`config.mk`:
```
export PLATFORM = ihp-sg13g2
export DESIGN_NAME = pipelined_adder_flat
export DESIGN_NICKNAME = d
export VERILOG_FILES = /design/src/rtl/pipelined_adder_if.sv /design/src/rtl/pipelined_adder.sv /design/src/flat_wrapper.sv
export SDC_FILE = /design/constraint.sdc
export NUM_CORES = 1
export LEC_CHECK = 0
export BUFFER_PORTS_ARGS = -buffer_cell sg13g2_buf_2
export CORE_ASPECT_RATIO = 0.6
export CORE_MARGIN = 20
export CORE_UTILIZATION = 25
export DETAILED_ROUTE_END_ITERATION = 16
export GPL_TIMING_DRIVEN = 0
export REMOVE_ABC_BUFFERS = 1
export SLEW_MARGIN = 20
export SYNTH_ARGS = -nofsm -noshare
export SYNTH_HDL_FRONTEND = slang
export SYNTH_SLANG_ARGS = --single-unit
export TNS_END_PERCENT = 50
```
`constraint.sdc`:
```
create_clock -name clk -period 3.1 [get_ports clk]
set_clock_uncertainty 0.1 [all_clocks]
set_input_delay 0.62 -clock clk [delete_from_list [all_inputs] [get_ports clk]]
set_output_delay 0.62 -clock clk [all_outputs]
set_load 0.01 [all_outputs]
```
`src/rtl/pipelined_adder_if.sv`:
```
// rtl/pipelined_adder_if.sv - operand/result handshake bundle for pipelined_adder
interface pipelined_adder_if #(
    parameter int WIDTH = 16
);
    logic [WIDTH-1:0] a;
    logic [WIDTH-1:0] b;
    logic             ci;
    logic             sub;
    logic             in_valid;
    logic             in_ready;
    logic [WIDTH-1:0] s;
    logic             co;
    logic             ov;
    logic             out_valid;
    logic             out_ready;

    modport master (
        output a, b, ci, sub, in_valid, out_ready,
        input  in_ready, s, co, ov, out_valid
    );

    modport slave (
        input  a, b, ci, sub, in_valid, out_ready,
        output in_ready, s, co, ov, out_valid
    );
endinterface

```
`src/rtl/pipelined_adder.sv`:
```
// rtl/pipelined_adder.sv - WIDTH-bit add/sub, one CW-bit chunk per stage, valid/ready on both sides
module pipelined_adder #(
    parameter int WIDTH  = 16,
    parameter int STAGES = 4
) (
    input  logic             clk,
    input  logic             rst_n,
    pipelined_adder_if.slave bus
);
    localparam int CW   = WIDTH / STAGES;
    localparam int LAST = STAGES - 1;

    logic adv;
    logic ov_q, ov_d;
    logic unused_last_ops;

    genvar k;
    generate
        for (k = 0; k < STAGES; k++) begin : g_stage
            logic             in_v, in_c;
            logic [WIDTH-1:0] in_a, in_b, in_s;
            logic [CW:0]      part;
            logic             v_q, v_d, c_q, c_d;
            logic [WIDTH-1:0] s_q, s_d, a_q, a_d, b_q, b_d;

            // Stage 0 folds subtract into operand inversion plus forced carry-in
            if (k == 0) begin : g_head
                assign in_v = bus.in_valid;
                assign in_c = bus.sub | bus.ci;
                assign in_a = bus.a;
                assign in_b = bus.sub ? ~bus.b : bus.b;
                assign in_s = '0;
            end else begin : g_body
                assign in_v = g_stage[k-1].v_q;
                assign in_c = g_stage[k-1].c_q;
                assign in_a = g_stage[k-1].a_q;
                assign in_b = g_stage[k-1].b_q;
                assign in_s = g_stage[k-1].s_q;
            end

            assign part = {1'b0, in_a[k*CW +: CW]} + {1'b0, in_b[k*CW +: CW]} + {{CW{1'b0}}, in_c};

            // Data only loads behind a valid op so s holds the last result across bubbles
            always_comb begin
                v_d = v_q;
                c_d = c_q;
                s_d = s_q;
                a_d = a_q;
                b_d = b_q;
                if (adv) begin
                    v_d = in_v;
                    if (in_v) begin
                        s_d             = in_s;
                        s_d[k*CW +: CW] = part[CW-1:0];
                        c_d             = part[CW];
                        a_d             = in_a;
                        b_d             = in_b;
                    end
                end
            end

            always_ff @(posedge clk or negedge rst_n) begin
                if (!rst_n) begin
                    v_q <= 1'b0;
                    c_q <= 1'b0;
                    s_q <= '0;
                    a_q <= '0;
                    b_q <= '0;
                end else begin
                    v_q <= v_d;
                    c_q <= c_d;
                    s_q <= s_d;
                    a_q <= a_d;
                    b_q <= b_d;
                end
            end
        end
    endgenerate

    // Carry into the MSB is a^b^s at that bit; overflow is it XOR the carry out
    always_comb begin
        ov_d = ov_q;
        if (adv && g_stage[LAST].in_v) begin
            ov_d = g_stage[LAST].in_a[WIDTH-1] ^ g_stage[LAST].in_b[WIDTH-1]
                 ^ g_stage[LAST].part[CW-1] ^ g_stage[LAST].part[CW];
        end
    end

    always_ff @(posedge clk or negedge rst_n) begin
        if (!rst_n) begin
            ov_q <= 1'b0;
        end else begin
            ov_q <= ov_d;
        end
    end

    assign adv           = !g_stage[LAST].v_q || bus.out_ready;
    assign bus.in_ready  = adv;
    assign bus.out_valid = g_stage[LAST].v_q;
    assign bus.s         = g_stage[LAST].s_q;
    assign bus.co        = g_stage[LAST].c_q;
    assign bus.ov        = ov_q;

    // Operand copies in the final stage have no consumer
    assign unused_last_ops = ^{g_stage[LAST].a_q, g_stage[LAST].b_q};
endmodule

```
`src/flat_wrapper.sv`:
```
// flat-port wrapper written by rule: the top's interface ports become plain ports
module pipelined_adder_flat 
#(
    parameter int WIDTH  = 16,
    parameter int STAGES = 4
)
  (clk, rst_n, bus_a, bus_b, bus_ci, bus_sub, bus_in_valid, bus_out_ready, bus_in_ready, bus_s, bus_co, bus_ov, bus_out_valid);
  pipelined_adder_if #(.WIDTH(WIDTH)) bus_i ();
  input  logic clk;
  input  logic rst_n;
  input wire logic [$bits(bus_i.a)-1:0] bus_a;
  input wire logic [$bits(bus_i.b)-1:0] bus_b;
  input wire logic [$bits(bus_i.ci)-1:0] bus_ci;
  input wire logic [$bits(bus_i.sub)-1:0] bus_sub;
  input wire logic [$bits(bus_i.in_valid)-1:0] bus_in_valid;
  input wire logic [$bits(bus_i.out_ready)-1:0] bus_out_ready;
  output wire logic [$bits(bus_i.in_ready)-1:0] bus_in_ready;
  output wire logic [$bits(bus_i.s)-1:0] bus_s;
  output wire logic [$bits(bus_i.co)-1:0] bus_co;
  output wire logic [$bits(bus_i.ov)-1:0] bus_ov;
  output wire logic [$bits(bus_i.out_valid)-1:0] bus_out_valid;
  assign bus_i.a = bus_a;
  assign bus_i.b = bus_b;
  assign bus_i.ci = bus_ci;
  assign bus_i.sub = bus_sub;
  assign bus_i.in_valid = bus_in_valid;
  assign bus_i.out_ready = bus_out_ready;
  assign bus_in_ready = bus_i.in_ready;
  assign bus_s = bus_i.s;
  assign bus_co = bus_i.co;
  assign bus_ov = bus_i.ov;
  assign bus_out_valid = bus_i.out_valid;
  pipelined_adder #(.WIDTH(WIDTH), .STAGES(STAGES)) u_core (.clk(clk), .rst_n(rst_n), .bus(bus_i));
endmodule
```
==> run_results.csv, run 1 <==
group,metric,value,unit
clock_network,cts_hold_buf,0,
setup_path,r2r_slack,1.48,ns
timing,rsz0062_at_grt,"no",
timing,fin_hold_ws,0.1796,ns
final_layout,final_cell_area,9556,um^2
timing,drv_fanout,1,
power,p_switching,0.001131,W
route,post_drt_wl_per_cell,29.62,um
floorplan,start_util,25.58,%
clock_network,cts_resized,0,
global_routing,track_usage,4.219,%
power,intPower,0.003834,W
power,sw_frac_of_total,22.77,%
clock_network,insertion_delay,0.29,ns
yosys,netlist_instances,383,
floorplan,core,31480,um^2
setup_path,slowest_stage,"buf_1",
setup_path,slowest_delay,0.24,ns
timing,timing.fmax,0.5376,GHz
placement,place_area,8725,um^2
min_path,hp-class,"reg2reg",
yosys,yosysWarnings,1,
setup_path,critPathArrivalTime,1.93,ns
global_routing,grt_remaining_overflow,0,
clock_network,cts_buffers,17,
route,drt-initial-drc-count,113,
yosys,syn_area,8052,um^2
timing,worst_pin_slew,0.3073,ns
power,clockPowerShare,23.7,%
setup_path,cp_max_fo,8,
power,vdd_drop_max,21530,uV
route,route.metal4.wl,60,um
timing,min_period_over_period,60.01,%
final_layout,nets,523,
route,wirelength,14.75,mm
route,wl_metal2,8.352,mm
yosys,synth_seq_cells,97,
job,maxCapViolCount,0,
setup_path,crit_type,"in2reg",
placement,place_congestion,0.4765,
power,power_frac_seq,53.4,%
global_routing,antenna_found_initial,0,
yosys,synth_cell_types,27,
power,power_density,519.6,nW/um^2
global_routing,grt_max_degree,17,
final_layout,drive_gt1_share,15.46,%
yosys,avgSynthCellArea,21.02,um^2
route,antenna_left,0,
setup_path,worstPathCellList,"buf_2 > buf_1 > buf_1 > inv_1 > nor3_2 > nor4_1 > nor4_1 > xnor2_1 > o21ai_1",
floorplan,die_h,179.0,um
run_status,violations,"max-fanout violations",
setup_path,cp.required,3.16,ns
floorplan,rows,36,
clock_network,cts.root.buffer_cell,"buf_8",
floorplan,pin_count,58,
placement,dp_hpwl,11.37,mm
clock_network,clock-sinks,97,
setup_path,endpoint_kind,"flip-flop",
run_status,outcome,"finished with violations",
route,wl_metal3,6.316,mm
route,drc,0,
setup_path,start_kind,"primary input",
final_layout,diodes,0,
floorplan,n_tap_cell,0,
clock_network,cts_tree,"built",
global_routing,first_global_vias,3227,
route,num_vias,2971,
clock_network,cts_setup_buffers,0,
timing,tns,0,ns
route,firstDrtPassIters,4,
power,leakagePower,1430,nW
floorplan,die_w,271.7,um
clock_network,htreeDepth,4,
power,pwr-share-comb,23.0,%
clock_network,cts.path.max_buffers,2,
floorplan,die_area,48640,um^2
timing,final-setup-viol-count,0,
route,vias_per_cell,5.966,
placement,io_buffers,57,
timing,slew_headroom,87.74,%
clock_network,path_clk_slew,0.03,ns
timing,min_period,1.860,ns
global_routing,grt_pass1_wl,22.85,mm
final_layout,area_growth,18.68,%
timing,hold_viol,0,
timing,drv_slew,0,
yosys,seq_area_frac_synth,59.01,%
kinds of logic after synthesis:
group / Yosys count / share of synthesized area, %
xor gates and xnor gates: 44 / 7.932
buffers and inverters: 30 / 2.794
and+or+nand+nor: 86 / 8.788
DFF: 97 / 59.01
AOI/OAI and AO/OA: 65 / 7.728
muxes: 61 / 13.75
stage by stage:
| step | total power [W] | worst slack, ns | util, % | instances |
|---|---|---|---|---|
| final | 0.004966 | 1.240 | 30.35 | 498 |
| after global routing | 0.005226 | 1.027 | 30.35 | 498 |
| after CTS | 0.005030 | 1.225 | 30.35 | 498 |
| after detailed placement | 0.003831 | 0.9163 | 27.71 | 466 |
| after global placement | 0.003780 | 0.4062 | 26.75 | 424 |
| after floorplan | 0.003438 | 0.9908 | - | 367 |
cell usage after synthesis:
| master | instances | area (um^2) |
|---|---|---|
| mux2_1 | 61 | 1107 |
| and2_1 | 5 | 45.36 |
| inv_1 | 14 | 76.20 |
| a21o_1 | 2 | 25.40 |
| nand3_1 | 2 | 18.14 |
| nor2b_1 | 4 | 36.29 |
| nor2_1 | 10 | 72.58 |
| nand2_1 | 44 | 319.3 |
| a22oi_1 | 2 | 21.70 |
| nand3b_1 | 1 | 12.70 |
| dfrbpq_1 | 97 | 4752 |
| xnor2_1 | 33 | 479.0 |
| and3_1 | 1 | 12.70 |
| buf_1 | 4 | 29.03 |
| o21ai_1 | 48 | 435.5 |
| nor4_1 | 3 | 32.66 |
| a21oi_2 | 1 | 14.52 |
| buf_2 | 10 | 90.72 |
| xor2_1 | 11 | 159.7 |
| or2_1 | 3 | 27.22 |
| nand2b_2 | 1 | 14.52 |
| nor3_1 | 6 | 54.43 |
| buf_4 | 2 | 29.03 |
| a21oi_1 | 9 | 81.65 |
| nand2b_1 | 5 | 45.36 |
| a221oi_1 | 3 | 43.55 |
| nor3_2 | 1 | 16.33 |
worst paths after layout:
path,to,depth (start not counted),start
setup / recovery,u_core.g_stage[0].s_q[3]$_DFFE_PN0P_,9,bus_sub
min in group asynchronous,u_core.g_stage[2].s_q[7]$_DFFE_PN0P_,3,rst_n
max in group asynchronous,u_core.bus.s[0]$_DFFE_PN0P_,5,rst_n
hold reg to reg,u_core.bus.s[14]$_DFFE_PN0P_,2,u_core.bus.s[14]$_DFFE_PN0P_
hold / removal,u_core.bus.s[14]$_DFFE_PN0P_,2,u_core.bus.s[14]$_DFFE_PN0P_
setup reg to reg,u_core.g_stage[1].a_q[8]$_DFFE_PN0P_,7,u_core.bus.out_valid$_DFFE_PN0P_
flip-flops by register name, summed over array words and instances, names as in the netlist:
signal / cells
u_core.g_stage.v_q: 3
u_core.bus.co: 1
u_core.g_stage.b_q: 24
u_core.g_stage.c_q: 3
u_core.bus.s: 16
u_core.g_stage.a_q: 24
u_core.g_stage.s_q: 24
u_core.bus.ov: 1
u_core.bus.out_valid: 1
cell type report:
type | instances | area [um^2]
repair buffers | 99 | 821.9
clock buffers | 17 | 749.3
inverters | 14 | 76.20
multi-input cells | 256 | 3075
flip-flops and latches | 97 | 4752
clock inverters | 15 | 81.65
fillers | 2055 | 21930
power groups by stage:
stage	Clock [W]	Sequential, W	Combinational, W
2_1_floorplan	0	0.00263	0.000810
4_1_cts	0.00120	0.00266	0.00117
3_3_place_gp	0	0.00265	0.00113
3_5_place_dp	0	0.00267	0.00116
5_1_grt	0.00125	0.00270	0.00128
6_report	0.00118	0.00265	0.00114
worst max-delay path, delay by kind of cell:
kind | cells | cell delay (ns)
buffers and inverters | 4 | 0.68
AND/OR/NAND/NOR | 3 | 0.41
AO/OA/AOI/OAI | 1 | 0.09
XOR/XNOR | 1 | 0.12
cells in the final DEF (no fill, tap or decap), types with 2 or more instances in the layout:
master	synthesis	final
nand3_1	2	2
nor2b_1	4	4
nand2b_1	5	5
xor2_1	11	11
buf_16	0	16
or2_1	3	3
xnor2_1	33	33
a221oi_1	3	3
nand2_1	44	44
a22oi_1	2	2
buf_2	10	57
buf_1	4	42
a21oi_1	9	9
inv_1	14	29
and2_1	5	5
nor4_1	3	3
a21o_1	2	2
nor2_1	10	10
o21ai_1	48	48
nor3_1	6	6
mux2_1	61	61
dfrbpq_1	97	97
routing by layer:
metal | share of wire, % | vias to the layer above | global-route usage [%]
Metal3 | 43 | 22 | 6.543
Metal1 | - | 1607 | -
Metal4 | 0.41 | 4 | 0
Metal2 | 57 | 1338 | 10.84
Metal5 | 0.14 | - | 0
Power figures use the tool's default switching activity.
==> run 2, diff against run 1 <==
Clock period 3.1 ns to 1.5 ns, I/O delays scaled along.
==> run_results.csv, run 2 (same netlist as run 1, synthesis figures left out) <==
group,metric,value,unit
run_status,outcome,"finished with violations",
run_status,violations,"max-fanout violations",
clock_network,cts.path.max_buffers,2,
power,power_density,1074,nW/um^2
clock_network,cts_resized,4,
final_layout,layout_common_cells,"97 x dfrbpq_1, 67 x buf_2, 61 x mux2_1",
clock_network,cts.root.buffer_cell,"buf_8",
final_layout,drive_gt1_share,17.71,%
clock_network,htreeDepth,4,
global_routing,grt_max_degree,17,
clock_network,cts_setup_buffers,0,
setup_path,cp.required,1.56,ns
timing,worst_pin_slew,0.3066,ns
route,route.metal4.wl,179,um
final_layout,nets,522,
min_path,hold_start,"bus_a[15]",
global_routing,first_global_vias,3222,
setup_path,crit_type,"reg2reg",
floorplan,die_area,48640,um^2
route,num_vias,2966,
global_routing,grt_pass1_wl,22.87,mm
global_routing,use_metal4,0,%
placement,place_congestion,0.4765,
route,post_drt_wl_per_cell,29.79,um
timing,timing.fmax,0.7299,GHz
clock_network,path_clk_slew,0.03,ns
route,wl_metal3,6.311,mm
setup_path,endpoint_kind,"flip-flop",
floorplan,pin_count,58,
placement,io_buffers,57,
clock_network,cts_tree,"built",
final_layout,reg_top3,"u_core.g_stage.a_q (24), u_core.g_stage.b_q (24), u_core.g_stage.s_q (24)",
final_layout,nFillCells,2055,
setup_path,timing.rr.start,"u_core.bus.out_valid$_DFFE_PN0P_",
clock_network,clock-sinks,97,
power,vdd_drop_max,44580,uV
setup_path,critPathArrivalTime,1.43,ns
final_layout,mostFrequentLayoutCell,"dfrbpq_1",
route,drc,0,
route,wirelength,14.81,mm
clock_network,cts_hold_buf,0,
floorplan,die_h,179.0,um
global_routing,use_metal3,6.529,%
timing,min_period_over_period,91.34,%
route,vias_per_cell,5.968,
final_layout,area_growth,18.90,%
global_routing,antenna_found_initial,0,
final_layout,diodes,0,
timing,slew_headroom,87.77,%
floorplan,n_tap_cell,0,
setup_path,start_kind,"flip-flop",
floorplan,rows,36,
floorplan,core,31480,um^2
timing,drv_fanout,1,
route,firstDrtPassIters,4,
setup_path,cp_max_fo,8,
setup_path,crit_start,"u_core.bus.out_valid$_DFFE_PN0P_",
timing,hold_viol,0,
min_path,hp-class,"in2reg",
power,leakagePower,1429,nW
clock_network,insertion_delay,0.29,ns
global_routing,use_metal2,10.90,%
timing,final-setup-viol-count,0,
final_layout,fin_util,30.41,%
floorplan,start_util,25.58,%
timing,min_period,1.370,ns
job,maxCapViolCount,0,
clock_network,cts_buffers,17,
global_routing,track_usage,4.229,%
route,antenna_left,0,
route,drt-initial-drc-count,107,
timing,rsz0062_at_grt,"no",
route,wl_metal2,8.296,mm
global_routing,grt_busiest_layer,"Metal2",
timing,drv_slew,0,
timing,tns,0,ns
global_routing,grt_remaining_overflow,0,
floorplan,die_w,271.7,um
placement,dp_hpwl,11.37,mm
-- run 2: area by class of cell --
cell class	count	area, um^2	share of cell area (%)
Clock buffer	17	749.3	7.826
Clock inverter	15	81.65	0.8528
Inverter	14	76.20	0.7959
Multi-Input combinational cell	256	3075	32.12
Sequential cell	97	4752	49.63
Timing Repair Buffer	98	840.1	8.774
-- run 2: critical path: stages, from the launching register on --
cell,delay [ns]
dfrbpq_1,0.18
nand2b_1,0.05
buf_1,0.16
nand2_1,0.15
buf_4,0.15
buf_2,0.12
buf_2,0.14
inv_1,0.05
o21ai_1,0.05
o21ai_1,0.08
-- run 2: routing by layer --
layer	vias up	share of wire (%)
Metal1	1602	-
Metal2	1328	56
Metal3	32	43
Metal4	4	1.2
Metal5	-	0.14
-- run 2: final timing paths --
kind	slack, ns	cells past startpoint	to
worst min-delay path	0.1	2	u_core.g_stage[0].a_q[15]$_DFFE_PN0P_
worst min register to register	0.18	2	u_core.bus.s[14]$_DFFE_PN0P_
min in group asynchronous	0.40	3	u_core.g_stage[2].s_q[7]$_DFFE_PN0P_
worst max-delay path	0.13	9	u_core.g_stage[1].c_q$_DFFE_PN0P_
worst max register to register	0.13	9	u_core.g_stage[1].c_q$_DFFE_PN0P_
max in group asynchronous	0.31	5	u_core.bus.s[0]$_DFFE_PN0P_
-- run 2: report_power, final --
group | switching [W] | internal (W)
clock | 0.000800 | 0.00162
combinational | 0.00109 | 0.00128
sequential | 0.000445 | 0.00503
total | 0.00234 | 0.00794
-- run 2: through the flow --
step           hold WS, ns  total power (W)  setup WS [ns]  instance area, um^2  instances
3_5_place_dp        0.1772         0.007916        -0.3637                 8725        466
5_1_grt            0.06727          0.01082        0.02302                 9575        497
2_1_floorplan       0.1621         0.007106        -0.2892                 7904        367
6_report           0.09741          0.01028         0.1299                 9575        497
3_3_place_gp        0.1721         0.007812        -0.8738                 8421        424
4_1_cts            0.07068          0.01040       0.009885                 9556        497
==> run 3, diff against run 2 <==
Settings changed: CELL_PAD_IN_SITES_DETAIL_PLACEMENT from default to 0, CELL_PAD_IN_SITES_GLOBAL_PLACEMENT from default to 1, PLACE_DENSITY_LB_ADDON from default to 0.1.
==> run_results.csv, run 3 (same netlist as run 1, synthesis figures left out) <==
group,metric,value,unit
min_path,hp-class,"in2reg",
setup_path,crit_type,"reg2reg",
setup_path,slowest_delay,0.18,ns
final_layout,nets,524,
route,post_drt_wl_per_cell,30.28,um
setup_path,cp.required,1.58,ns
setup_path,start_kind,"flip-flop",
route,num_vias,2880,
placement,io_buffers,57,
timing,drv_slew,0,
global_routing,antenna_found_initial,0,
route,drc,0,
route,vias_per_cell,5.772,
route,drt-initial-drc-count,68,
floorplan,rows,36,
setup_path,cp_num_buf_inv,4,
final_layout,seqCellArea,4752,um^2
final_layout,nFillCells,2064,
power,power_density,1068,nW/um^2
clock_network,cts_tree,"built",
setup_path,path_common_cell,"buf_2",
route,antenna_left,0,
floorplan,n_tap_cell,0,
run_status,violations,"max-fanout violations",
setup_path,endpoint_kind,"flip-flop",
floorplan,pin_count,58,
timing,fin_hold_ws,0.09591,ns
placement,place_congestion,0.4765,
clock_network,htreeDepth,4,
setup_path,critPathArrivalTime,1.40,ns
global_routing,first_global_vias,3326,
global_routing,grt_remaining_overflow,0,
timing,rsz0062_at_grt,"no",
power,vdd_drop_max,10900,uV
floorplan,die_w,271.7,um
timing,fin_ws,0.1766,ns
final_layout,area_growth,19.06,%
timing,min_period_over_period,88.22,%
timing,slew_headroom,88.96,%
final_layout,reg_top3,"u_core.g_stage.a_q (24), u_core.g_stage.b_q (24), u_core.g_stage.s_q (24)",
global_routing,grt_pass1_wl,23.59,mm
floorplan,die_area,48640,um^2
timing,min_period,1.323,ns
final_layout,mostFrequentLayoutCell,"dfrbpq_1",
setup_path,worstPathCellList,"nand2b_1 > buf_2 > nand2_1 > buf_2 > buf_2 > buf_2 > mux2_1",
clock_network,cts.path.max_buffers,2,
setup_path,slowest_stage,"dfrbpq_1",
global_routing,track_usage,4.391,%
floorplan,core,31480,um^2
global_routing,grt_max_degree,17,
run_status,outcome,"finished with violations",
clock_network,insertion_delay,0.29,ns
clock_network,clock-sinks,97,
power,leakagePower,1427,nW
setup_path,cp_max_fo,8,
timing,timing.fmax,0.7557,GHz
job,maxCapViolCount,0,
clock_network,cts.root.buffer_cell,"buf_8",
timing,drv_fanout,1,
final_layout,diodes,0,
timing,worst_pin_slew,0.2767,ns
timing,tns,0,ns
setup_path,crit_family,"buffers and inverters",
timing,final-setup-viol-count,0,
final_layout,layout_common_cells,"97 x dfrbpq_1, 70 x buf_2, 61 x mux2_1",
placement,dp_hpwl,11.71,mm
timing,hold_viol,0,
final_layout,multi_input_area,3075,um^2
final_layout,drive_gt1_share,18.04,%
placement,place_ws,-0.4002,ns
clock_network,path_clk_slew,0.03,ns
route,firstDrtPassIters,4,
floorplan,die_h,179.0,um
floorplan,start_util,25.58,%
route,wirelength,15.11,mm
clock_network,cts_buffers,17,
clock_network,cts_setup_buffers,0,
[run 3: final timing paths]
kind                            cells after the start  slack [ns]                               endpoint                        startpoint
worst max-delay path                                7        0.18  u_core.g_stage[2].a_q[12]$_DFFE_PN0P_  u_core.bus.out_valid$_DFFE_PN0P_
worst min-delay path                                2         0.1   u_core.g_stage[0].a_q[9]$_DFFE_PN0P_                          bus_a[9]
worst max register to register                      7        0.18  u_core.g_stage[2].a_q[12]$_DFFE_PN0P_  u_core.bus.out_valid$_DFFE_PN0P_
worst min register to register                      2        0.18           u_core.bus.s[14]$_DFFE_PN0P_      u_core.bus.s[14]$_DFFE_PN0P_
max in group asynchronous                           4        0.52      u_core.g_stage[2].c_q$_DFFE_PN0P_                             rst_n
min in group asynchronous                           3        0.42   u_core.g_stage[2].s_q[2]$_DFFE_PN0P_                             rst_n
[run 3: layout make-up]
type | count | area share [%]
clock buffers | 17 | 7.816
inverters | 14 | 0.7949
repair buffers | 100 | 8.895
flip-flops and latches | 97 | 49.56
multi-input cells | 256 | 32.08
clock inverters | 15 | 0.8516
[run 3: report_power, final]
part	internal [W]	total [W]	switching (W)
combinational	0.00129	0.00232	0.00103
clock	0.00163	0.00244	0.000811
sequential	0.00503	0.00549	0.000452
[run 3: per-stage QoR]
stage / utilization, % / instance area (um^2) / std cells / power, W
final: 30.45 / 9587 / 499 / 0.01024
after global routing: 30.45 / 9587 / 499 / 0.01083
after CTS: 30.45 / 9587 / 500 / 0.01041
after detailed placement: 27.76 / 8740 / 468 / 0.007904
after global placement: 26.75 / 8421 / 424 / 0.007891
after floorplan: - / 7904 / 367 / 0.007106
[run 3: metal layers]
layer / up-vias / share of wire, % / wire (um) / GRT usage (%)
Metal1: 1605 / - / - / -
Metal2: 1271 / 51 / 7657 / 9.732
Metal3: 4 / 49 / 7442 / 7.998
Metal4: 0 / 0.053 / 8 / 0
Metal5: - / 0 / 0 / 0
[run 3: timing repair]
item                                    CTS  global route
endpoints found under the setup margin   21            37
hold buffers                              0             0
resized for setup                         9             4
hold endpoints to repair                  0             0
[run 3: worst register-to-register path, stage by stage (launching register included)]
cell,delay [ns]
dfrbpq_1,0.18
nand2b_1,0.07
buf_2,0.12
nand2_1,0.05
buf_2,0.14
buf_2,0.18
buf_2,0.18
mux2_1,0.18
